<file path="config.mk">
export PLATFORM = asap7
export DESIGN_NAME = dcache_refill_ctrl
export DESIGN_NICKNAME = d
export VERILOG_FILES = /design/src/rtl/dcache_refill_ctrl_pkg.sv /design/src/rtl/dcache_refill_ctrl_sat_counter.sv /design/src/rtl/dcache_refill_ctrl.sv
export SDC_FILE = /design/constraint.sdc
export NUM_CORES = 1
export LEC_CHECK = 0
export ABC_AREA = 0
export BUFFER_PORTS_ARGS = -buffer_cell BUFx2_ASAP7_75t_R
export CORE_MARGIN = 3
export CORE_UTILIZATION = 47
export CORNER = TC
export CTS_BUF_LIST = BUFx8_ASAP7_75t_R
export DETAILED_ROUTE_END_ITERATION = 10
export PLACE_DENSITY_LB_ADDON = 0.12
export SETUP_SLACK_MARGIN = 15.0
export SYNTH_ARGS = -nofsm -noshare
export SYNTH_HDL_FRONTEND = slang
export SYNTH_SLANG_ARGS = --single-unit
export TNS_END_PERCENT = 5
</file>
<file path="constraint.sdc">
# times in ps, capacitances in fF
create_clock -name clk -period 470 [get_ports clk]
set_input_delay 94 -clock clk [delete_from_list [all_inputs] [get_ports clk]]
set_output_delay 94 -clock clk [all_outputs]
set_load 1 [all_outputs]
</file>
<file path="src/rtl/dcache_refill_ctrl_pkg.sv">
// Shared types and helpers for the data-cache refill path.
// Provides the controller state enum and the word-align helper.
package dcache_pkg;

  typedef enum logic [1:0] {
    IDLE      = 2'd0,
    MEM_READ  = 2'd1,
    MEM_WRITE = 2'd2,
    FILL      = 2'd3
  } state_e;

  localparam int WORD_OFFSET = 2;

  // Widest address any cache module passes through word_align.
  localparam int ADDR_MAX = 64;

  // Clears the byte-offset bits so the address points at a whole word.
  function automatic logic [ADDR_MAX-1:0] word_align(
    input logic [ADDR_MAX-1:0] a
  );
    logic [ADDR_MAX-1:0] m;
    m = '1;
    m[WORD_OFFSET-1:0] = '0;
    return a & m;
  endfunction

endpackage

</file>
<file path="src/rtl/dcache_refill_ctrl_sat_counter.sv">
// Saturating up-counter used for the refill performance counters.
// Ports: clk, rst (async high), i_inc (count enable), o_count (value).
module sat_counter #(
  parameter int WIDTH = 16
) (
  input  logic             clk,
  input  logic             rst,
  input  logic             i_inc,
  output logic [WIDTH-1:0] o_count
);

  logic [WIDTH-1:0] r_cnt;

  // Holds at all-ones instead of wrapping.
  always_ff @(posedge clk or posedge rst) begin
    if (rst) begin
      r_cnt <= '0;
    end else if (i_inc && !(&r_cnt)) begin
      r_cnt <= r_cnt + 1'b1;
    end
  end

  assign o_count = r_cnt;

endmodule

</file>
<file path="src/rtl/dcache_refill_ctrl.sv">
// Miss/refill controller for the 2-way data cache: load-miss refill,
// write-through stores, memory timeout, and miss/store counters.
// Ports: CPU side (req_*, cache_hit, cache_rdata, stall, rdata_out),
// cache fill port (fill_*), memory side (mem_*), err, miss/store counts.
module dcache_refill_ctrl
  import dcache_pkg::*;
#(
  parameter int DATA_WIDTH = 32,
  parameter int TIMEOUT    = 64,
  parameter int CNT_WIDTH  = 16
) (
  input  logic                  clk,
  input  logic                  rst,
  input  logic                  req_valid,
  input  logic                  req_we,
  input  logic [DATA_WIDTH-1:0] req_addr,
  input  logic [DATA_WIDTH-1:0] req_wdata,
  input  logic                  cache_hit,
  input  logic [DATA_WIDTH-1:0] cache_rdata,
  output logic                  stall,
  output logic [DATA_WIDTH-1:0] rdata_out,
  output logic                  fill_we,
  output logic [DATA_WIDTH-1:0] fill_addr,
  output logic [DATA_WIDTH-1:0] fill_data,
  output logic                  mem_req,
  output logic                  mem_we,
  output logic [DATA_WIDTH-1:0] mem_addr,
  output logic [DATA_WIDTH-1:0] mem_wdata,
  input  logic                  mem_ack,
  input  logic [DATA_WIDTH-1:0] mem_rdata,
  output logic                  err,
  output logic [CNT_WIDTH-1:0]  miss_count,
  output logic [CNT_WIDTH-1:0]  store_count
);

  localparam int TW = $clog2(TIMEOUT + 1);
  localparam logic [TW-1:0] TMO_LAST = TW'(TIMEOUT - 1);

  state_e                r_state;
  logic [DATA_WIDTH-1:0] r_addr;
  logic [DATA_WIDTH-1:0] r_wdata;
  logic [DATA_WIDTH-1:0] r_rdata;
  logic                  r_we;
  logic [TW-1:0]         r_tmo;
  logic                  r_err;

  logic                  w_idle;
  logic                  w_busy;
  logic                  w_fill;
  logic                  w_hit;
  logic [DATA_WIDTH-1:0] w_word_addr;
  logic                  w_miss_inc;
  logic                  w_store_inc;

  assign w_idle = (r_state == IDLE);
  assign w_fill = (r_state == FILL);
  assign w_busy = (r_state == MEM_READ) ||
                  (r_state == MEM_WRITE);
  assign w_hit  = w_idle && req_valid &&
                  !req_we && cache_hit;

  assign w_word_addr =
    DATA_WIDTH'(word_align(ADDR_MAX'(r_addr)));

  always_ff @(posedge clk or posedge rst) begin
    if (rst) begin
      r_state <= IDLE;
      r_addr  <= '0;
      r_wdata <= '0;
      r_rdata <= '0;
      r_we    <= 1'b0;
      r_tmo   <= '0;
      r_err   <= 1'b0;
    end else begin
      unique case (r_state)
        IDLE: begin
          if (req_valid && req_we) begin
            r_addr  <= req_addr;
            r_wdata <= req_wdata;
            r_we    <= 1'b1;
            r_tmo   <= '0;
            r_state <= MEM_WRITE;
          end else if (req_valid && !cache_hit) begin
            r_addr  <= req_addr;
            r_rdata <= '0;
            r_we    <= 1'b0;
            r_tmo   <= '0;
            r_state <= MEM_READ;
          end
        end
        MEM_READ, MEM_WRITE: begin
          if (mem_ack) begin
            if (r_state == MEM_READ) begin
              r_rdata <= mem_rdata;
            end
            r_tmo   <= '0;
            r_state <= FILL;
          end else if (r_tmo == TMO_LAST) begin
            // Give up: no fill, sticky error.
            r_err   <= 1'b1;
            r_tmo   <= '0;
            r_state <= IDLE;
          end else begin
            r_tmo <= r_tmo + 1'b1;
          end
        end
        FILL: begin
          r_state <= IDLE;
        end
        default: begin
          r_state <= IDLE;
        end
      endcase
    end
  end

  // Outputs decode from registered state and latches;
  // only the IDLE hit/miss response looks at the live request.
  always_comb begin
    stall     = 1'b0;
    rdata_out = '0;
    fill_we   = 1'b0;
    fill_addr = '0;
    fill_data = '0;
    mem_req   = 1'b0;
    mem_we    = 1'b0;
    mem_addr  = '0;
    mem_wdata = '0;
    if (w_idle) begin
      stall = req_valid && !w_hit;
      if (w_hit) begin
        rdata_out = cache_rdata;
      end
    end
    if (w_busy) begin
      stall     = 1'b1;
      mem_req   = 1'b1;
      mem_we    = (r_state == MEM_WRITE);
      mem_addr  = w_word_addr;
      mem_wdata = r_wdata;
    end
    if (w_fill) begin
      fill_we   = 1'b1;
      fill_addr = w_word_addr;
      fill_data = r_we ? r_wdata : r_rdata;
      if (!r_we) begin
        rdata_out = r_rdata;
      end
    end
  end

  assign err = r_err;

  assign w_miss_inc  = w_fill && !r_we;
  assign w_store_inc = w_fill && r_we;

  sat_counter #(
    .WIDTH (CNT_WIDTH)
  ) u_miss_cnt (
    .clk     (clk),
    .rst     (rst),
    .i_inc   (w_miss_inc),
    .o_count (miss_count)
  );

  sat_counter #(
    .WIDTH (CNT_WIDTH)
  ) u_store_cnt (
    .clk     (clk),
    .rst     (rst),
    .i_inc   (w_store_inc),
    .o_count (store_count)
  );

endmodule

</file>
# After elaboration in Yosys (flattened, before gate mapping)
# Cells that the tools add are included.
# W data, S select, Z words.
# totals
regBits	139
input_bits	134
wordCells	85
# op_classes
n_addsub	3
eq_ne	10
n_mux	33
bitwise	1
reduce_logical	29
# ops
operator	n
$mux W32	15
$pmux W32 S2	1
$add A16 B1 Y16 const B	2
$reduce_and A16 Y1	2
$mux W7	4
$pmux W7 S2	1
$logic_and A1 B1 Y1	10
$mux W2	4
$reduce_and A2 Y1	4
$add A7 B1 Y7 const B	1
$eq A7 B6 Y1 const B	1
$mux W1	7
$logic_not A1 Y1	6
$ne A2 B2 Y1 const B	3
$pmux W2 S3	1
$reduce_and A5 Y1	1
$eq A2 B2 Y1 const B	2
$reduce_bool A2 Y1	2
$ne A3 B1 Y1 const B	1
$ne A3 B3 Y1 const B	1
$reduce_and A3 Y1	1
$eq A2 B1 Y1 const B	1
$logic_not A2 Y1	1
$ne A2 B1 Y1 const B	1
3 further kinds	3

# Logic depth before layout (Yosys ltp)
# Gate-level depths: netlist of run 1.
# depth
depth_word	8
depth_mapped	8
mapped_depth_nobuf	6

# By module
# Synthesis of run 1 repeated with hierarchy kept, for this count alone.
# unflattened
hier_cells	862
area_unflattened_um2	115.765
# modules_own_cells
mod	instances	cells_each	area_each_um2
dcache_refill_ctrl	1	682	89.696
sat_counter	2	90	13.035

# Worst setup path after synthesis of run 1
# Ideal clock, no wire load.
# synth_path
path_kind	register -> output
from	register r_state[1]
to	output fill_data[10]
arrival_time_ps	226.0
required_time_ps	376.0
setup_slack_ps	150.0
path_stages_with_launch	8
n_path_buf	3
path_cell_list	DFFASRHQNx1 -> BUFx3 -> OR2x2 -> BUFx2 -> INVx3 -> NAND2x2 -> BUFx2 -> OAI22x1
# synth_between
elab_chain_len	2
# synth_lines
element	line	source
from (decl)	dcache_refill_ctrl.sv:39	state_e r_state;
from (signal assigned)	dcache_refill_ctrl.sv:67	r_state <= IDLE;
from (signal assigned)	dcache_refill_ctrl.sv:82	r_state <= MEM_WRITE;
from (signal assigned)	dcache_refill_ctrl.sv:88	r_state <= MEM_READ;
$eq A2 B2 Y1	dcache_refill_ctrl.sv:56	assign w_fill = (r_state == FILL);
$mux W32	dcache_refill_ctrl.sv:142	if (w_fill) begin
to (decl)	dcache_refill_ctrl.sv:24	output logic [DATA_WIDTH-1:0] fill_data,
# No other way between the ends.

# Worst setup path in the final report of run 1
# layout_path
from	register r_state[1]
to	output stall
# layout_between
elab_chain_len	8
# layout_lines
element	line	source
$logic_not A2 Y1	dcache_refill_ctrl.sv:55	assign w_idle = (r_state == IDLE);
$logic_and A1 B1 Y1 (2 in a row)	dcache_refill_ctrl.sv:59	assign w_hit = w_idle && req_valid &&
$logic_and A1 B1 Y1	dcache_refill_ctrl.sv:60	!req_we && cache_hit;
$logic_not A1 Y1	dcache_refill_ctrl.sv:130	stall = req_valid && !w_hit;
$logic_and A1 B1 Y1	dcache_refill_ctrl.sv:130	
$mux W1	dcache_refill_ctrl.sv:129	if (w_idle) begin
$mux W1 (*)	dcache_refill_ctrl.sv:135	if (w_busy) begin
to (decl)	dcache_refill_ctrl.sv:20	output logic stall,
# Mark *: on every way between the ends. The rest lies on a longest branch, timed or not.

==> results.cfg, run 1 <==
[outcome]
outcome = finished clean

[timing]
fin_ws_ps = 22.33
rsz0062_at_grt = yes
finalHoldViolations = 0
max_freq_ghz = 2.234
period_minus_slack_ps = 447.7
slew_headroom_pct = 32.91
skew_ps = 5.019
worst_pin_slew_ps = 214.7
min_period_over_period_pct = 95.25
setup_viol = 0
finalSetupTns_ps = 0
slew_violations = 0
hold_slack_ps = 51.23

[clock_network]
cts_made_buffers = 17
htree_levels = 4
cts_buffer_depth = 2
clock-root-buffer = BUFx8
cts_tree = done
clock-sinks = 137
hold_buffers = 0
post-cts-setup-buffer-count = 0
clkTransAtPathRegs_ps = 19
clk_latency_ps = 64

[cells_and_area]
drive_gt1_share_pct = 39.85
fillers = 1342
final_net_count = 1334
fin_area_um2 = 143.4
final_util_pct = 63.87
diodes = 0
syn_to_final_growth_pct = 32.17

[floorplanning]
fp.dieH_um = 21.19
dieArea_um2 = 449.2
start_util_pct = 48.32
fp.dieW_um = 21.19
pin_count = 331
rows = 55
core_area_um2 = 224.5

[critical_path]
worstPathArrival_ps = 354
critPathRequiredTime_ps = 376
end_kind = output pin
r2r_slack_ps = 135
cp_max_fo = 35
worstSetupPathType = register to output pin
start_kind = register

[yosys]
synth_comb_area_leader = simple AND/OR/NAND/NOR gates
async_flop_share_pct = 100.0
synth_compound_area_share_pct = 19.40
synthMostInstantiatedCell = DFFASRHQNx1
ys_seq_elements = 137
ys_top_cells_by_area = DFFASRHQNx1 (48%), NOR2x1 (7.8%), OA21x2 (6.4%), NAND2x1 (5.9%), OAI22x1 (4.3%)
synth_cell_types = 27
syn_inst = 757
ys_seq_area_share_pct = 47.86
avgSynthCellArea_um2 = 0.1433
synthXorXnorAreaFrac_pct = 3.561
syn_area_um2 = 108.5
synth_common_cells = DFFASRHQNx1 (137), NOR2x1 (97), INVx1 (80)
synth_top_area_share_pct = 47.86
yosysWarnings = 1
synthAdderAreaFrac_pct = 0
synth_top_area_cell = DFFASRHQNx1
ys.flop_type = DFFASRHQNx1
synthSimpleGateAreaFrac_pct = 21.92

[grt]
grt_max_degree = 79
grt_pass1_wl_mm = 5.201
grt_usage_pct = 9.354
grt_pass1_vias = 8183
gr-total-overflow = 0

[power]
p_per_area_nw_per_um2 = 13080
p_leak_nw = 106.9
ir_drop_uv = 5706

[job]
cap_viol_max_count = 0

[routing]
ant_nets = 0
drt_pass1_iterations = 4
wire_per_inst_um = 2.709
wl_mm = 3.581
drc = 0
vias = 8942
drt_iter0_drc = 281
drt-vias-per-instance = 6.764

[min_path]
worstHoldPathType = primary input to register

[placement]
pre_cts_slack_ps = 84.90
dp_hpwl_mm = 2.879
io_buffers = 324
place_area_um2 = 138.9
gp_congestion = 0.5388
-- final timing paths --
path                                   startpoint                                 end  cells past startpoint
max                        r_state[1]$_DFFE_PP0P_                               stall                      6
min in group asynchronous                     rst  u_store_cnt.o_count[3]$_DFFE_PP0P_                      2
max reg2reg                r_state[1]$_DFFE_PP0P_   u_miss_cnt.o_count[7]$_DFFE_PP0P_                      6
max in group asynchronous                     rst                r_tmo[0]$_DFFE_PP0P_                      3
min reg2reg                       err$_DFFE_PP0P_                     err$_DFFE_PP0P_                      1
min                                 req_wdata[25]             r_wdata[25]$_DFFE_PP0P_                      2
-- cells in the final DEF, fill, tap and decap left out --
master         n
BUFx2        324
DFFASRHQNx1  137
TIEHIx1      137
NOR2x1        97
INVx1         80
NAND2x1       73
OA21x2        68
AO21x1        42
AND3x1        40
AO32x1        34
OAI22x1       32
XNOR2x2       23
BUFx8         18
OR4x1         17
BUFx3         15
AND2x2        11
OAI21x1        9
OR3x1          9
OR2x2          6
AND4x1         5
OR5x1          5
INVx3          4
AOI21x1        4
TIELOx1        4
INVx6          4
INVx4          3
INVx5          3
AO221x1        2
NAND2x2        2
NOR3x1         1
XNOR2x1        1
BUFx6f         1
BUFx10         1
-- state kept, by name (all words and copies together), names as in the netlist --
| signal | flops |
|---|---|
| r_wdata | 32 |
| r_tmo | 7 |
| u_store_cnt.o_count | 16 |
| r_we | 1 |
| u_miss_cnt.o_count | 16 |
| r_addr | 30 |
| r_state | 2 |
| err | 1 |
| r_rdata | 32 |
-- layer usage --
layer	vias to the layer above	GRT usage (%)	wire length, um
M2	4695	17.28	1041
M3	720	15.89	1457
M1	3290	-	-
M7	-	0	0
M4	237	8.091	715
M5	0	5.574	366
M6	0	0	0
-- critical path, cell delays in order (launching register included) --
cell         delay, ps
DFFASRHQNx1         90
OR2x2               39
INVx3               15
BUFx3               48
AO21x1              56
INVx1               16
BUFx2               23
-- power by group --
group | switching [W] | internal [W] | total, W
Combinational | 0.000505 | 0.000455 | 0.000960
Sequential | 0.000146 | 0.000480 | 0.000626
Clock | 0.000145 | 0.000144 | 0.000290
-- what timing repair did --
| item | CTS | global route |
|---|---|---|
| gates resized for setup | 0 | 1 |
| endpoints found under the setup margin | 5 | 18 |
| pin swaps | 1 | 0 |
| cloned | 1 | 0 |
-- cell type report --
cell class	instances	area, um^2	area share [%]
Sequential cell	137	51.93	36.21
Clock inverter	13	1.210	0.8438
Clock buffer	18	3.149	2.196
Tap cell	110	3.208	2.237
Tie cell	141	6.167	4.301
Timing Repair Buffer	341	25.28	17.63
Multi-Input combinational cell	481	48.84	34.06
Inverter	81	3.616	2.521
-- per-stage QoR --
step / total power [W] / cells
finish: 0.001876 / 1322
global route: 0.001961 / 1322
CTS: 0.001896 / 1322
detailed placement: 0.001605 / 1290
global placement: 0.001598 / 1290
floorplan: 0.001257 / 896
-- cells by family (layout without fill, tap and decap cells) --
logic type,after synthesis,count (layout)
AOI/OAI and AO/OA,191,191
xor gates and xnor gates,24,24
buffers and inverters,138,453
DFF,137,137
other,2,141
and+or+nand+nor,265,266
No activity file was read; power rests on OpenSTA's default activity.
==> run 2, diff against run 1 <==
Settings changed: CELL_PAD_IN_SITES_DETAIL_PLACEMENT set to 0, CELL_PAD_IN_SITES_GLOBAL_PLACEMENT set to 2, CORE_UTILIZATION 47 to 29.
==> run 2 against run 1 <==
  * Clock-buffer cell count is 4 higher
  * Via count is 0.84% higher
  * Register-to-register slack worse by 31 ps
  * Combinational power is 0.8% higher
  * Cell count up 2.1%
  * Sequential power barely moved
  * Maximum frequency increased by 1.8%
  * Critical path type unchanged
==> results.cfg, run 2 (synthesis results as in run 1) <==
[grt]
grt_usage_pct = 7.216
m2_usage_pct = 14.31
grt_busiest_layer = M2
grt_pass1_wl_mm = 5.534
grt.m4_usage_pct = 6.619
grt_max_degree = 66
grt_pass1_vias = 8063
use_m3_pct = 11.32
gr-total-overflow = 0

[floorplanning]
pin_count = 331
core_area_um2 = 364.4
fp.dieW_um = 25.34
dieArea_um2 = 642.3
fp.dieH_um = 25.34
start_util_pct = 29.78
rows = 70

[critical_path]
path_cells = AND3x2, AND3x1, BUFx3, AO32x1, BUFx2
cpPeakStageDelay_ps = 88
critPathRequiredTime_ps = 376
worstPathArrival_ps = 346
cp_num_buf_inv = 2
end_kind = output pin
r2r_slack_ps = 105
start_kind = register
critical-path-top-delay-family = flip-flops
slowest_stage = DFFASRHQNx1
worstSetupPathType = register to output pin
cp_max_fo = 32

[timing]
max_freq_ghz = 2.274
slew_headroom_pct = 49.76
skew_ps = 5.096
setup_viol = 0
worst_pin_slew_ps = 160.8
finalSetupTns_ps = 0
slew_violations = 0
min_period_over_period_pct = 93.57
rsz0062_at_grt = yes
finalHoldViolations = 0
period_minus_slack_ps = 439.8

[clock_network]
cts_buffer_depth = 2
clk_latency_ps = 66
clkTransAtPathRegs_ps = 16
clock-sinks = 137
cts_made_buffers = 17
cts_tree = done
htree_levels = 4
hold_buffers = 0
post-cts-setup-buffer-count = 0
clock-root-buffer = BUFx8

[routing]
ant_nets = 0
wire_per_inst_um = 2.947
drt-vias-per-instance = 6.679
drt_iter0_drc = 184
drc = 0
drt_pass1_iterations = 4
wl_mm = 3.978
vias = 9017

[power]
ir_drop_uv = 4729
p_leak_nw = 106.9
p_per_area_nw_per_um2 = 13120

[cells_and_area]
final_net_count = 1331
stdcell_count = 1350
diodes = 0
seq_area_um2 = 51.93
layout_common_cells = BUFx2 (324), DFFASRHQNx1 (137), TIEHIx1 (137)
top_regs = r_rdata x32, r_wdata x32, r_addr x30
drive_gt1_share_pct = 39.75
fillers = 1987
final_common_cell = BUFx2
multi_input_area_um2 = 48.87
syn_to_final_growth_pct = 32.96

[placement]
io_buffers = 324
gp_congestion = 0.5541
place_inst = 1317
dp_hpwl_mm = 3.084

[outcome]
outcome = finished clean

[job]
cap_viol_max_count = 0

[min_path]
worstHoldPathType = primary input to async pin
-- run 2: changes by cell type in the layout (fill, tap and decap cells not counted), moves of 2 or more --
cell / change
BUFx3: -5
INVx1: +2
INVx5: -3
INVx2: +3
BUFx8: +4
INVx6: -4
BUFx6f: +2
-- run 2: final cells by class --
| cell class | instances | share of cell area (%) |
|---|---|---|
| Clock buffer | 22 | 2.668 |
| Inverter | 81 | 2.506 |
| Sequential cell | 137 | 36.00 |
| Clock inverter | 10 | 0.4245 |
| Tap cell | 140 | 2.830 |
| Multi-Input combinational cell | 481 | 33.88 |
| Timing Repair Buffer | 338 | 17.42 |
| Tie cell | 141 | 4.275 |
-- run 2: repair_timing --
item | in CTS | in global routing
gates resized for setup | 0 | 3
endpoints found under the setup margin | 32 | 38
pin swaps | 0 | 1
gates cloned | 0 | 1
-- run 2: power by group --
| group | switching, W | internal [W] |
|---|---|---|
| Clock | 0.000133 | 0.000163 |
| Sequential | 0.000149 | 0.000480 |
| Combinational | 0.000516 | 0.000452 |
-- run 2: final timing paths --
check | from | end | depth (start not counted)
min in group clk | req_addr[22] | r_addr[22]$_DFFE_PP0P_ | 2
max reg2reg | r_we$_DFFE_PP0P_ | u_store_cnt.o_count[11]$_DFFE_PP0P_ | 6
min reg2reg | err$_DFFE_PP0P_ | err$_DFFE_PP0P_ | 1
min | rst | u_store_cnt.o_count[3]$_DFFE_PP0P_ | 2
max in group asynchronous | rst | r_addr[11]$_DFFE_PP0P_ | 3
max | r_state[1]$_DFFE_PP0P_ | rdata_out[26] | 5
-- run 2: per-layer routing --
metal  wire [um]  part of all wire, %  vias to the layer above
M1             -                    -                     3285
M2          1408                   35                     4905
M3          1509                   38                      607
M4           693                   17                      218
M5           366                  9.2                        2
M6             0                    0                        0
M7             0                    0                        -
-- run 2: through the flow --
step | hold WS, ps | worst slack (ps) | utilization [%] | cell area [um^2] | total power [W]
6_report | 49.28 | 30.20 | 39.60 | 144.3 | 0.001894
5_1_grt | 45.48 | 14.56 | 39.60 | 144.3 | 0.001994
4_1_cts | 47.16 | 3.109 | 39.55 | 144.1 | 0.001923
3_5_place_dp | 55.96 | 78.49 | 38.32 | 139.6 | 0.001623
3_3_place_gp | 55.99 | 76.36 | 38.32 | 139.6 | 0.001625
2_1_floorplan | 53.66 | 150.0 | - | 114.6 | 0.001257
==> run 3, diff against run 2 <==
Settings changed: MAX_ROUTING_LAYER set to M5.
==> run 3 against run 2 <==
  * First-iteration DRC count increased by 2.2%
  * Combinational power increased by 1%
  * Critical path type unchanged
  * Cell count increased by 0.15%
==> results.cfg, run 3 (synthesis results as in run 1) <==
[routing]
drt_pass1_iterations = 4
ant_nets = 0
vias = 8944
wire_per_inst_um = 2.921
drt-vias-per-instance = 6.615
drc = 0
drt_iter0_drc = 188
wl_mm = 3.949

[clock_network]
cts_made_buffers = 17
clock-sinks = 137
clkTransAtPathRegs_ps = 17
cts_tree = done
hold_buffers = 0
clk_latency_ps = 65
clock-root-buffer = BUFx8
cts_buffer_depth = 2
htree_levels = 4

[critical_path]
end_kind = output pin
worstPathArrival_ps = 354
worstSetupPathType = register to output pin
cp_max_fo = 32
critPathRequiredTime_ps = 376
start_kind = register

[timing]
slew_headroom_pct = 31.84
rsz0062_at_grt = yes
setup_viol = 0
period_minus_slack_ps = 448.3
finalHoldViolations = 0
skew_ps = 4.469
worst_pin_slew_ps = 218.1
finalSetupTns_ps = 0
slew_violations = 0
min_period_over_period_pct = 95.39
max_freq_ghz = 2.230

[placement]
dp_hpwl_mm = 3.087
gp_congestion = 0.5915
io_buffers = 324
place_area_um2 = 139.7

[grt]
grt_pass1_wl_mm = 5.475
grt_pass1_vias = 7979
grt_max_degree = 66
gr-total-overflow = 0
grt_usage_pct = 9.296

[power]
ir_drop_uv = 3923
pwr-share-comb_pct = 51.9
intPower_w = 0.001084
p_sw_share_pct = 42.64
netSwitchingPower_w = 0.0008058
clkPwrFrac_pct = 15.1
power_w = 0.001890
p_leak_nw = 107.0
seq_power_share_pct = 33.1
p_per_area_nw_per_um2 = 13090

[floorplanning]
core_area_um2 = 364.4
dieArea_um2 = 642.3
fp.dieH_um = 25.34
start_util_pct = 29.78
fp.dieW_um = 25.34
pin_count = 331
rows = 70

[cells_and_area]
syn_to_final_growth_pct = 33.07
fin_area_um2 = 144.4
final_net_count = 1333
drive_gt1_share_pct = 40.18
top_regs = r_rdata x32, r_wdata x32, r_addr x30
diodes = 0
fillers = 1997
layout_common_cells = BUFx2 (324), DFFASRHQNx1 (137), TIEHIx1 (137)
final_common_cell = BUFx2

[outcome]
outcome = finished clean

[min_path]
worstHoldPathType = primary input to register

[job]
cap_viol_max_count = 0
==> run 3: timing repair <==
| action | 4_1_cts | 5_1_grt |
|---|---|---|
| gates resized for setup | 0 | 3 |
| setup endpoints to repair | 32 | 86 |
| setup buffers | 0 | 3 |
| endpoints found under the hold margin | 0 | 0 |
==> run 3: cell type report <==
cell class | instances | area, um^2 | area share [%]
Sequential cell | 137 | 51.93 | 35.97
Multi-Input combinational cell | 480 | 48.87 | 33.85
Timing Repair Buffer | 341 | 25.46 | 17.63
Tie cell | 141 | 6.167 | 4.271
Tap cell | 140 | 4.082 | 2.827
Inverter | 81 | 3.616 | 2.504
Clock buffer | 19 | 3.324 | 2.302
Clock inverter | 13 | 0.9331 | 0.6463
==> run 3: stage by stage <==
stage | utilization (%) | setup WS (ps) | instances | hold slack, ps
3_5_place_dp | 38.34 | 77.34 | 1317 | 56.67
3_3_place_gp | 38.34 | 77.79 | 1317 | 56.04
5_1_grt | 39.63 | 4.572 | 1352 | 45.76
6_report | 39.63 | 21.66 | 1352 | 51.53
4_1_cts | 39.51 | 2.953 | 1349 | 47.09
2_1_floorplan | - | 150.0 | 896 | 53.66
==> run 3: critical path, stage by stage (launching register included) <==
cell and delay, ps:
DFFASRHQNx1 75, BUFx3 31, AND3x1 36, AND3x1 27
BUFx3 36, AO32x1 43, BUFx2 21
==> run 3: layer usage <==
layer | wire, um | track usage, % | part of all wire, % | up-vias
M1 | - | - | - | 3288
M2 | 1516 | 14.91 | 38 | 4913
M5 | 301 | 3.324 | 7.6 | 0
M6 | 0 | - | 0 | 0
M3 | 1578 | 12.03 | 40 | 548
M4 | 553 | 5.298 | 14 | 195
M7 | 0 | - | 0 | -
==> run 3: worst paths after layout <==
kind	from	to	slack, ps	depth (start not counted)
setup / recovery	r_state[0]$_DFFE_PP0P_	rdata_out[26]	22	6
hold / removal	req_addr[24]	r_addr[24]$_DFFE_PP0P_	52	2
setup reg to reg	r_we$_DFFE_PP0P_	u_store_cnt.o_count[11]$_DFFE_PP0P_	123	6
hold reg to reg	err$_DFFE_PP0P_	err$_DFFE_PP0P_	56	1
max in group asynchronous	rst	r_we$_DFFE_PP0P_	285	3
min in group asynchronous	rst	r_addr[6]$_DFFE_PP0P_	57	2
==> run 3: power by group through the flow <==
stage | registers, W | clock network (W) | logic [W]
final | 0.000625 | 0.000285 | 0.000980
after detailed placement | 0.000635 | 0 | 0.000989
after floorplan | 0.000610 | 0 | 0.000647
after global placement | 0.000635 | 0 | 0.000992
after global routing | 0.000637 | 0.000303 | 0.00105
after CTS | 0.000628 | 0.000291 | 0.000992
